<file path="src/rtl/mux_scan_ctrl.sv">
// ============================================================================
// mux_scan_ctrl : steps a 4:1 mux through channels 0..3, samples each after
//                 DWELL cycles and presents the 4-bit word with valid/ack.
// Revision      : 1.0
// ============================================================================
`default_nettype none

module mux_scan_ctrl #(
   parameter int DWELL = 2
) (
   input  logic       clk,
   input  logic       rst,
   input  logic       start,
   input  logic       mux_out,
   output logic       s0,
   output logic       s1,
   output logic [3:0] data,
   output logic       valid,
   input  logic       ack,
   output logic       busy
);

   localparam logic [1:0] ST_IDLE    = 2'd0;
   localparam logic [1:0] ST_SCAN    = 2'd1;
   localparam logic [1:0] ST_DONE    = 2'd2;
   localparam logic [7:0] CNT_RELOAD = 8'(DWELL - 1);

   logic [1:0] state_q, state_d;
   logic [1:0] sel_q, sel_d;
   logic [7:0] cnt_q, cnt_d;
   logic [2:0] cap_q, cap_d;
   logic [3:0] data_q, data_d;
   logic       valid_q, valid_d;
   logic       busy_q, busy_d;

   always_ff @(posedge clk) begin
      if (rst) begin
         state_q <= ST_IDLE;
         sel_q   <= 2'd0;
         cnt_q   <= 8'd0;
         cap_q   <= 3'd0;
         data_q  <= 4'd0;
         valid_q <= 1'b0;
         busy_q  <= 1'b0;
      end else begin
         state_q <= state_d;
         sel_q   <= sel_d;
         cnt_q   <= cnt_d;
         cap_q   <= cap_d;
         data_q  <= data_d;
         valid_q <= valid_d;
         busy_q  <= busy_d;
      end
   end

   always_comb begin
      state_d = ST_IDLE;
      case (state_q)
         ST_IDLE: state_d = start ? ST_SCAN : ST_IDLE;
         ST_SCAN: state_d = (cnt_q == 8'd0 && sel_q == 2'd3) ? ST_DONE : ST_SCAN;
         ST_DONE: state_d = ack ? ST_IDLE : ST_DONE;
         default: state_d = ST_IDLE;
      endcase
   end

   always_comb begin
      sel_d   = sel_q;
      cnt_d   = cnt_q;
      cap_d   = cap_q;
      data_d  = data_q;
      valid_d = valid_q;
      busy_d  = busy_q;
      case (state_q)
         ST_IDLE: begin
            sel_d   = 2'd0;
            valid_d = 1'b0;
            busy_d  = 1'b0;
            if (start) begin
               cnt_d  = CNT_RELOAD;
               cap_d  = 3'd0;
               busy_d = 1'b1;
            end
         end
         ST_SCAN: begin
            if (cnt_q != 8'd0) begin
               cnt_d = cnt_q - 8'd1;
            end else begin
               // Select advances on the same edge that samples the current channel.
               case (sel_q)
                  2'd0: cap_d[0] = mux_out;
                  2'd1: cap_d[1] = mux_out;
                  2'd2: cap_d[2] = mux_out;
                  default: begin
                     data_d  = {mux_out, cap_q};
                     valid_d = 1'b1;
                     busy_d  = 1'b0;
                  end
               endcase
               if (sel_q == 2'd3) begin
                  sel_d = 2'd0;
               end else begin
                  sel_d = sel_q + 2'd1;
                  cnt_d = CNT_RELOAD;
               end
            end
         end
         ST_DONE: begin
            sel_d  = 2'd0;
            busy_d = 1'b0;
            if (ack) valid_d = 1'b0;
         end
         default: begin
            sel_d   = 2'd0;
            cnt_d   = 8'd0;
            valid_d = 1'b0;
            busy_d  = 1'b0;
         end
      endcase
   end

   assign s1    = sel_q[1];
   assign s0    = sel_q[0];
   assign data  = data_q;
   assign valid = valid_q;
   assign busy  = busy_q;

endmodule

`default_nettype wire

</file>
<file path="config.mk">
export PLATFORM = ihp-sg13g2
export DESIGN_NAME = mux_scan_ctrl
export DESIGN_NICKNAME = d
export VERILOG_FILES = /design/src/rtl/mux_scan_ctrl.sv
export SDC_FILE = /design/constraint.sdc
export NUM_CORES = 1
export LEC_CHECK = 0
export ABC_AREA = 1
export BUFFER_PORTS_ARGS = -buffer_cell sg13g2_buf_2
export CAP_MARGIN = 30
export CORE_ASPECT_RATIO = 0.75
export CORE_MARGIN = 22
export CORE_UTILIZATION = 35
export CTS_BUF_LIST = sg13g2_buf_8
export DETAILED_ROUTE_END_ITERATION = 8
export GPL_TIMING_DRIVEN = 1
export SLEW_MARGIN = 20
export SYNTH_ARGS = -nofsm -noshare
export SYNTH_HDL_FRONTEND = slang
export SYNTH_SLANG_ARGS = --single-unit
</file>
<file path="constraint.sdc">
create_clock -name clk -period 2.16 [get_ports clk]
set_input_delay 0.324 -clock clk [delete_from_list [all_inputs] [get_ports clk]]
set_output_delay 0.324 -clock clk [all_outputs]
set_load 0.01 [all_outputs]
</file>
==> results of run 1 <==
synth_stat cells:
cell type,count
nor2_2,1
nand3b_1,1
nor3_2,1
a21oi_1,9
inv_2,1
nor3_1,6
o21ai_1,6
tiehi,1
xnor2_1,2
nand2b_1,3
buf_4,1
inv_1,15
nand2_1,29
nor2_1,20
nand4_1,3
nand3_1,19
nand2_2,2
a21o_1,1
buf_1,3
nor2b_1,8
dfrbpq_1,21
layout by cell type (no fill, tap or decap):
master,synthesis,final
buf_1,3,3
nand3b_1,1,1
a21oi_1,9,9
buf_2,0,12
a21o_1,1,1
nand2_2,2,2
nor3_1,6,6
inv_2,1,1
xnor2_1,2,2
dfrbpq_1,21,21
nor2_1,20,20
nand2b_1,3,3
nand2_1,29,29
buf_8,0,5
nand3_1,19,19
nor3_2,1,1
nor2_2,1,1
nor2b_1,8,8
tiehi,1,21
inv_1,15,18
o21ai_1,6,6
nand4_1,3,3
worst max-delay path: cells and delay by family (launching register included):
kind	cells	cell delay, ns
and+or+nand+nor	8	1.08
DFF	1	0.20
buffers and inverters	1	0.19
cell families after synthesis:
kind of cell | count (synthesis) | synth area share
buffers and inverters | 20 | 0.0592
AO/OA/AOI/OAI | 16 | 0.0703
AND/OR/NAND/NOR | 93 | 0.367
XOR/XNOR | 2 | 0.0137
other | 1 | 0.00343
flip-flops | 21 | 0.486
power by group through the flow:
stage / logic, mW / clock network, mW / registers (mW)
CTS: 0.0954 / 0.292 / 0.559
global placement: 0.0959 / 0 / 0.564
floorplan: 0.0752 / 0 / 0.562
finish: 0.0963 / 0.281 / 0.559
global route: 0.109 / 0.303 / 0.560
detailed placement: 0.0948 / 0 / 0.564
cell type report:
class | instances | area, µm² | area share
flip-flops and latches | 21 | 1030 | 0.413
repair buffers | 15 | 131 | 0.0525
clock inverters | 3 | 16.3 | 0.00656
inverters | 16 | 88.9 | 0.0357
tie cells | 21 | 152 | 0.0612
multi-input cells | 111 | 954 | 0.383
clock buffers | 5 | 118 | 0.0474
flip-flops by register name, indices dropped and copies added (netlist names):
| register | count |
|---|---|
| busy | 1 |
| cap_q | 3 |
| cnt_q | 8 |
| data | 4 |
| sel_q | 2 |
| state_q | 2 |
| valid | 1 |
how the worst max path moves through the flow:
stage	startpoint	endpoint	slack [ns]	depth (start not counted)
final	cnt_q[1]	cnt_q[4]	0.57	9
after global routing	cnt_q[1]	cnt_q[5]	0.41	9
after CTS	cnt_q[1]	cnt_q[4]	0.62	9
after detailed placement	cnt_q[1]	cnt_q[4]	0.62	9
after global placement	cnt_q[1]	cnt_q[0]	0.71	9
after floorplan	cnt_q[1]	cnt_q[1]	1.03	9
stage by stage:
| stage | instance area (µm²) | util | power, mW |
|---|---|---|---|
| 6_report | 2490 | 0.434 | 0.937 |
| 5_1_grt | 2490 | 0.434 | 0.973 |
| 4_1_cts | 2490 | 0.434 | 0.946 |
| 3_5_place_dp | 2360 | 0.411 | 0.659 |
| 3_3_place_gp | 2360 | 0.411 | 0.660 |
| 2_1_floorplan | 2260 | - | 0.637 |
metal layers:
layer   vias up  global-route usage  wire, µm
Metal1      565                   -         -
Metal2      444              0.0764      1660
Metal3       14              0.0649      1770
Metal4        0                   0        47
Metal5        -                   0         0
==> metrics.log, run 1 <==
[metrics] setup-violating endpoint count in the final report: 0
[metrics] Buffers on Ports: 12
[metrics] Worst Path Arrival: 1.61 ns
[metrics] count of cells resized by post-cts repair: 0
[metrics] static power due to leakage: 209 nW
[metrics] outcome: completed
[metrics] n_taps: 0
[metrics] RePlAce Congestion: 0.480
[metrics] total number of vias: 1023
[metrics] total number of placement rows: 17
[metrics] FF-to-FF End: cnt_q[4]
[metrics] data required time of the worst path: 2.19 ns
[metrics] post-route non-filler standard cell count: 192
[metrics] horizontal extent of the die: 134 µm
[metrics] post-detailed-route DRC marker count: 0
[metrics] clock latency on the worst-skew pair: 0.14 ns
[metrics] critical path peak fanout: 8
[metrics] share of cells above drive strength 1: 0.115
[metrics] vias in the first global route: 1054
[metrics] relative area change from synthesis to final layout: 17.7%
[metrics] floorplan die area: 0.0149 mm²
[metrics] cell count of the worst reg-to-reg path: 9
[metrics] total instance count after detailed placement: 184
[metrics] sequential group share of total power: 0.597
[metrics] switching share of total power: 0.186
[metrics] count of maximum capacitance violations: 0
[metrics] total negative slack: 0 ns
[metrics] maximum clock skew at final layout: 0.00186 ns
[metrics] Clock Sinks: 21
[metrics] power density over cell area: 376 mW/mm²
[metrics] number of setup buffers added after CTS: 0
[metrics] sequential element share of the synthesized area: 0.486
[metrics] clock-pin slew on the worst setup and hold paths: 0.03 ns
[metrics] wire length after detailed routing: 3490 µm
[metrics] max-fanout violation count: 0
[metrics] final-report hold violation count: 0
[metrics] pin count of the biggest net entering global routing: 9
[metrics] Overflow after GRT: 0
[metrics] worst-case setup slack after placement: 0.625 ns
[metrics] wire length of the first global-routing pass: 5770 µm
[metrics] smallest hold slack: 0.276 ns
[metrics] core footprint: 0.00574 mm²
[metrics] post-synthesis cell area: 0.00212 mm²
[metrics] min setup slack post-route: 0.575 ns
[metrics] Tightest Pin Transition: 0.419 ns
[metrics] minimum setup slack among reg-to-reg paths: 0.57 ns
[metrics] DR WL/cell: 18.2 µm
[metrics] Synthesis Warnings: 1
[metrics] launching element type of the critical path: flip-flop
[metrics] fmax: 631 MHz
[metrics] Starting Density: 0.369
[metrics] startpoint of the most critical hold path: cnt_q[7]
[metrics] cts-stage hold buffer count: 0
[metrics] half-perimeter wire length after placement: 2780 µm
[metrics] Reg2Reg Launch Point: cnt_q[1]
[metrics] CP peak stage delay: 0.32 ns
[metrics] initial antenna violation count: 0
[metrics] largest cells by area after synthesis: dfrbpq_1 49%, nand2_1 9.9%, nand3_1 8.1%
[metrics] Synth Area per Inst: 13.8 µm²
[metrics] vertical die dimension: 111 µm
[metrics] share of Yosys cell area claimed by the top area cell type: 0.486
[metrics] number of max-slew violations in the final report: 0
[metrics] total inserted antenna cells: 0
[metrics] worst hold path type: flip-flop to flip-flop
[metrics] Min-Delay Path Depth: 2
[metrics] logic gate share of total power: 0.103
[metrics] area leader, netlist: dfrbpq_1
[metrics] power share of the clock group: 0.300
[metrics] CTS Root Cell: buf_8
[metrics] Mapped Cells: 153
[metrics] post-route antenna net violation count: 0
[metrics] total iterations of the first detailed-routing run: 6
[metrics] slowest cell on the critical path: nand4_1
[metrics] nature of the critical path endpoint: flip-flop
[metrics] Ports: 13
[metrics] CTS tree: built
[metrics] largest buffer count on any clock path: 2
[metrics] Rel. slew slack: 0.833
[metrics] total routing usage reported by global routing: 0.0351
[metrics] #FFs+latches synth: 21
[metrics] internal power: 0.762 mW
[metrics] Hold Path End: cnt_q[7]
[metrics] Distinct cells, synth: 21
[metrics] critical path start-end classification: flip-flop to flip-flop
[metrics] sw power: 0.175 mW
[metrics] via density per instance: 5.33
[metrics] final period demand of the worst path: 1.59 ns
[metrics] number of nets in the layout: 196
[metrics] Critical Path, Cell by Cell: nor2_2 > nand4_1 > nor3_2 > nand4_1 > buf_1 > nand2_2 > nand2_1 > nand2_1 > nor2b_1
[metrics] number of fill cells: 374
[metrics] CTS H-tree lvls: 2
[metrics] unrepaired setup endpoints after global routing: false
[metrics] Starting DRT DRC Count: 36
[metrics] Final period util: 0.734
[metrics] Peak VDD IR: 3.06 mV
[metrics] number of buffers created by CTS: 5
Power figures use the tool's default switching activity.
==> run 2, diff against run 1 <==
- clock period: 2.16 -> 1.35 ns (I/O delays scaled with it)
==> metrics.log, run 2 (synthesis results as in run 1) <==
[metrics] outcome: completed
[metrics] core footprint: 0.00574 mm²
[metrics] FF-to-FF End: cnt_q[6]
[metrics] pin count of the biggest net entering global routing: 9
[metrics] DR WL/cell: 17.3 µm
[metrics] clock-pin slew on the worst setup and hold paths: 0.03 ns
[metrics] total number of placement rows: 17
[metrics] capturing element of the worst setup path: cnt_q[6]
[metrics] RePlAce Congestion: 0.481
[metrics] fmax: 805 MHz
[metrics] cell count of the worst reg-to-reg path: 9
[metrics] Worst Path Arrival: 1.27 ns
[metrics] data required time of the worst path: 1.37 ns
[metrics] post-detailed-route DRC marker count: 0
[metrics] total number of vias: 1040
[metrics] number of nets in the layout: 205
[metrics] power density over cell area: 586 mW/mm²
[metrics] Peak VDD IR: 4.70 mV
[metrics] number of max-slew violations in the final report: 0
[metrics] Final period util: 0.921
[metrics] total negative slack: 0 ns
[metrics] vertical die dimension: 111 µm
[metrics] setup-violating endpoint count in the final report: 0
[metrics] Buffers on Ports: 12
[metrics] wire length of the first global-routing pass: 6110 µm
[metrics] share of cells above drive strength 1: 0.119
[metrics] final-report hold violation count: 0
[metrics] leading cell types in the layout, fill and taps excluded: 29 x nand2_1, 21 x dfrbpq_1, 21 x tiehi, 20 x nor2_1, 19 x nand3_1
[metrics] final period demand of the worst path: 1.24 ns
[metrics] half-perimeter wire length after placement: 2840 µm
[metrics] CTS tree: built
[metrics] most common cell after layout, fill and taps aside: nand2_1
[metrics] post-route antenna net violation count: 0
[metrics] nature of the critical path endpoint: flip-flop
[metrics] launching element type of the critical path: flip-flop
[metrics] vias in the first global route: 1078
[metrics] total routing usage reported by global routing: 0.0361
[metrics] n_taps: 0
[metrics] Overflow after GRT: 0
[metrics] clock latency on the worst-skew pair: 0.14 ns
[metrics] total iterations of the first detailed-routing run: 4
[metrics] critical path start-end classification: flip-flop to flip-flop
[metrics] number of buffers created by CTS: 5
[metrics] relative area change from synthesis to final layout: 20.9%
[metrics] Util after Layout: 0.446
[metrics] flip-flop count of the largest register, all copies and words added: 8
[metrics] cts-stage hold buffer count: 0
[metrics] Starting Density: 0.369
[metrics] largest reg by FF count: cnt_q
[metrics] Reg2Reg Launch Point: cnt_q[1]
[metrics] static power due to leakage: 201 nW
[metrics] largest buffer count on any clock path: 2
[metrics] worst setup path start: cnt_q[1]
[metrics] via density per instance: 5.17
[metrics] wire length after detailed routing: 3490 µm
[metrics] Ports: 13
[metrics] total inserted antenna cells: 0
[metrics] post-layout total power: 1.50 mW
[metrics] worst hold path type: input pin to flip-flop
[metrics] Tightest Pin Transition: 0.202 ns
[metrics] minimum setup slack among reg-to-reg paths: 0.11 ns
[metrics] maximum clock skew at final layout: 0.00243 ns
[metrics] count of maximum capacitance violations: 0
[metrics] CTS Root Cell: buf_8
[metrics] horizontal extent of the die: 134 µm
[metrics] unrepaired setup endpoints after global routing: false
[metrics] CTS H-tree lvls: 2
[metrics] Rel. slew slack: 0.920
[metrics] floorplan die area: 0.0149 mm²
[metrics] Clock Sinks: 21
[metrics] critical path peak fanout: 6
[metrics] Starting DRT DRC Count: 55
[metrics] initial antenna violation count: 0
[metrics] max-fanout violation count: 0
run 2: cell types whose count changed in the layout (fill, tap and decap cells not counted):
cell	before	now
buf_2	12	14
buf_1	3	10
run 2: worst min-delay path by stage:
stage,to,slack [ns],cells past startpoint,from
6_report,state_q[0],0.24,2,rst
2_1_floorplan,data[3],0.26,1,rst
4_1_cts,state_q[0],0.24,2,rst
3_5_place_dp,cnt_q[7],0.28,2,cnt_q[7]
3_3_place_gp,cnt_q[7],0.28,2,cnt_q[7]
5_1_grt,state_q[0],0.25,2,rst
run 2: area by class of cell:
cell class | count | area (µm²)
fill | 390 | 3180
sequential | 21 | 1030
multi-input combinational | 111 | 954
timing repair buffer | 24 | 200
tie | 21 | 152
clock buffer | 5 | 118
inverter | 16 | 88.9
clock inverter | 3 | 16.3
run 2: timing repair:
action	CTS	global route
setup buffers	0	2
endpoints found under the setup margin	0	11
gates resized for setup	0	0
run 2: metal layers:
metal / vias up / routed length [µm] / global-route usage
Metal2: 437 / 1700 / 0.0844
Metal1: 586 / - / -
Metal5: - / 0 / 0
Metal3: 17 / 1740 / 0.0625
Metal4: 0 / 42 / 0
run 2: worst max-delay path, cell delays in order, from the launching register on:
cell      delay [ns]
dfrbpq_1        0.20
nor2_2          0.07
nand4_1         0.19
nor3_2          0.15
buf_2           0.12
nand2_2         0.05
buf_1           0.12
nand3_1         0.06
nand3_1         0.08
nor2b_1         0.09
run 2: report_power, final:
part / internal, mW / switching [mW]
clock: 0.280 / 0.163
combinational: 0.0675 / 0.0952
sequential: 0.881 / 0.0136
total: 1.23 / 0.272
run 2: stage by stage:
step / area, µm² / cells / hold WS [ns] / worst slack (ns)
CTS: 2540 / 199 / 0.240 / 0.0679
detailed placement: 2410 / 191 / 0.275 / 0.0800
floorplan: 2260 / 173 / 0.255 / 0.219
finish: 2560 / 201 / 0.243 / 0.107
global placement: 2410 / 191 / 0.277 / 0.129
global route: 2560 / 201 / 0.246 / 0.00934
==> run 3, diff against run 2 <==
- CORE_ASPECT_RATIO: 0.75 -> 0.8
- CORE_MARGIN: 22 -> 24
- PLACE_DENSITY: unset -> 0.51
==> metrics.log, run 3 (synthesis results as in run 1) <==
[metrics] outcome: completed
[metrics] post-route antenna net violation count: 0
[metrics] FF-to-FF End: cnt_q[6]
[metrics] vertical die dimension: 118 µm
[metrics] most common cell after layout, fill and taps aside: nand2_1
[metrics] static power due to leakage: 189 nW
[metrics] critical path start-end classification: flip-flop to flip-flop
[metrics] number of nets in the layout: 214
[metrics] Final Cell Area: 0.00267 mm²
[metrics] stages on the worst setup path: 7
[metrics] nature of the critical path endpoint: flip-flop
[metrics] Top cell by count, worst path: nand4_1
[metrics] largest reg by FF count: cnt_q
[metrics] wire length the detailed router placed on Metal2: 1950 µm
[metrics] Starting DRT DRC Count: 85
[metrics] Worst Path Arrival: 1.32 ns
[metrics] Final period util: 0.964
[metrics] count of maximum capacitance violations: 0
[metrics] fmax: 769 MHz
[metrics] pin count of the biggest net entering global routing: 9
[metrics] total negative slack: 0 ns
[metrics] min setup slack post-route: 0.0490 ns
[metrics] horizontal extent of the die: 135 µm
[metrics] total number of vias: 1092
[metrics] Overflow after GRT: 0
[metrics] total inserted antenna cells: 0
[metrics] setup-violating endpoint count in the final report: 0
[metrics] highest metal layer with signal wires: Metal4
[metrics] worst setup path start: cnt_q[0]
[metrics] maximum clock skew at final layout: 0.00272 ns
[metrics] Ports: 13
[metrics] total length of routed Metal3 wires: 1920 µm
[metrics] relative area change from synthesis to final layout: 26.1%
[metrics] cts-stage hold buffer count: 0
[metrics] clock latency on the worst-skew pair: 0.14 ns
[metrics] cell count of the worst reg-to-reg path: 7
[metrics] clock-pin slew on the worst setup and hold paths: 0.03 ns
[metrics] share of cells above drive strength 1: 0.171
[metrics] Peak VDD IR: 10.7 mV
[metrics] CP peak stage delay: 0.23 ns
[metrics] vias in the first global route: 1091
[metrics] critical path peak fanout: 7
[metrics] DR WL/cell: 18.8 µm
[metrics] post-place instance area: 0.00242 mm²
[metrics] Tightest Pin Transition: 0.213 ns
[metrics] Starting Density: 0.379
[metrics] largest buffer count on any clock path: 2
[metrics] total iterations of the first detailed-routing run: 4
[metrics] half-perimeter wire length after placement: 3020 µm
[metrics] max-fanout violation count: 0
[metrics] final-report hold violation count: 0
[metrics] number of max-slew violations in the final report: 0
[metrics] floorplan die area: 0.0159 mm²
[metrics] wire length after detailed routing: 3940 µm
[metrics] initial antenna violation count: 0
[metrics] RePlAce Congestion: 0.463
[metrics] Critical Path, Cell by Cell: nor2_2 > nand4_1 > nor3_2 > nand4_1 > buf_2 > nand3_1 > nor2b_1
[metrics] total routing usage reported by global routing: 0.0352
[metrics] CTS Root Cell: buf_8
[metrics] unrepaired setup endpoints after global routing: true
[metrics] capturing element of the worst setup path: cnt_q[6]
[metrics] via density per instance: 5.20
[metrics] final period demand of the worst path: 1.30 ns
[metrics] worst-case setup slack after placement: 0.0629 ns
[metrics] worst hold path type: input pin to flip-flop
[metrics] Rel. slew slack: 0.915
[metrics] Largest delay share family, worst path: simple AND/OR/NAND/NOR gates
[metrics] post-detailed-route DRC marker count: 0
[metrics] Metal4 wirelength from detailed routing: 70 µm
[metrics] Buffers on Ports: 12
[metrics] Worst Path Buf+Inv: 1
[metrics] number of buffers created by CTS: 5
[metrics] leading cell types in the layout, fill and taps excluded: 29 x nand2_1, 21 x tiehi, 19 x nand3_1, 19 x dfrbpq_1
[metrics] Reg2Reg Launch Point: cnt_q[0]
[metrics] flip-flop count of the largest register, all copies and words added: 8
[metrics] wire length of the first global-routing pass: 6180 µm
[metrics] core footprint: 0.00558 mm²
[metrics] n_taps: 0
[metrics] power density over cell area: 573 mW/mm²
[metrics] CTS H-tree lvls: 2
[metrics] minimum setup slack among reg-to-reg paths: 0.05 ns
[metrics] slowest cell on the critical path: nand4_1
[metrics] data required time of the worst path: 1.37 ns
[metrics] CTS tree: built
[metrics] Clock Sinks: 21
[metrics] smallest hold slack: 0.243 ns
[metrics] launching element type of the critical path: flip-flop
[metrics] total number of placement rows: 17
run 3: changes by cell type in the layout (fill, tap and decap cells not counted):
cell      change
nor2_1        -2
buf_1         +3
buf_2         +4
nor2_2        +2
buf_4         +2
dfrbpq_2      +2
nand2b_2      +1
nand2b_1      -1
a21oi_2       +1
dfrbpq_1      -2
a21oi_1       -1
run 3: worst min-delay path by stage:
| stage | start | endpoint | slack, ns | cells past startpoint |
|---|---|---|---|---|
| after floorplan | rst | data[3] | 0.26 | 1 |
| after global placement | cnt_q[7] | cnt_q[7] | 0.27 | 2 |
| after detailed placement | cnt_q[7] | cnt_q[7] | 0.28 | 2 |
| after CTS | rst | data[3] | 0.24 | 2 |
| after global routing | rst | state_q[0] | 0.25 | 2 |
| final | rst | data[3] | 0.24 | 2 |
run 3: layer usage:
layer   up-vias  global-route usage
Metal4        0                   0
Metal1      604                   -
Metal2      469              0.0753
Metal5        -                   0
Metal3       19              0.0662
run 3: what timing repair did:
| item | in CTS | in global routing |
|---|---|---|
| setup buffers | 0 | 10 |
| gates resized for setup | 0 | 12 |
| setup endpoints to repair | 0 | 20 |
run 3: final cells by class:
type	count	area, µm²
fill	359	2920
clock buffer	5	118
sequential	21	1030
multi-input combinational	111	973
tie	21	152
inverter	16	88.9
clock inverter	3	16.3
timing repair buffer	33	287
run 3: where the power goes:
group          internal [mW]  switching, mW
logic                 0.0808          0.106
registers              0.883         0.0137
clock network          0.280          0.166
run 3: per-stage QoR:
step	total power [mW]	std cells	utilization
after floorplan	1.02	173	-
after global placement	1.06	193	0.434
after detailed placement	1.06	193	0.434
after CTS	1.52	201	0.458
after global routing	1.60	210	0.478
final	1.53	210	0.478
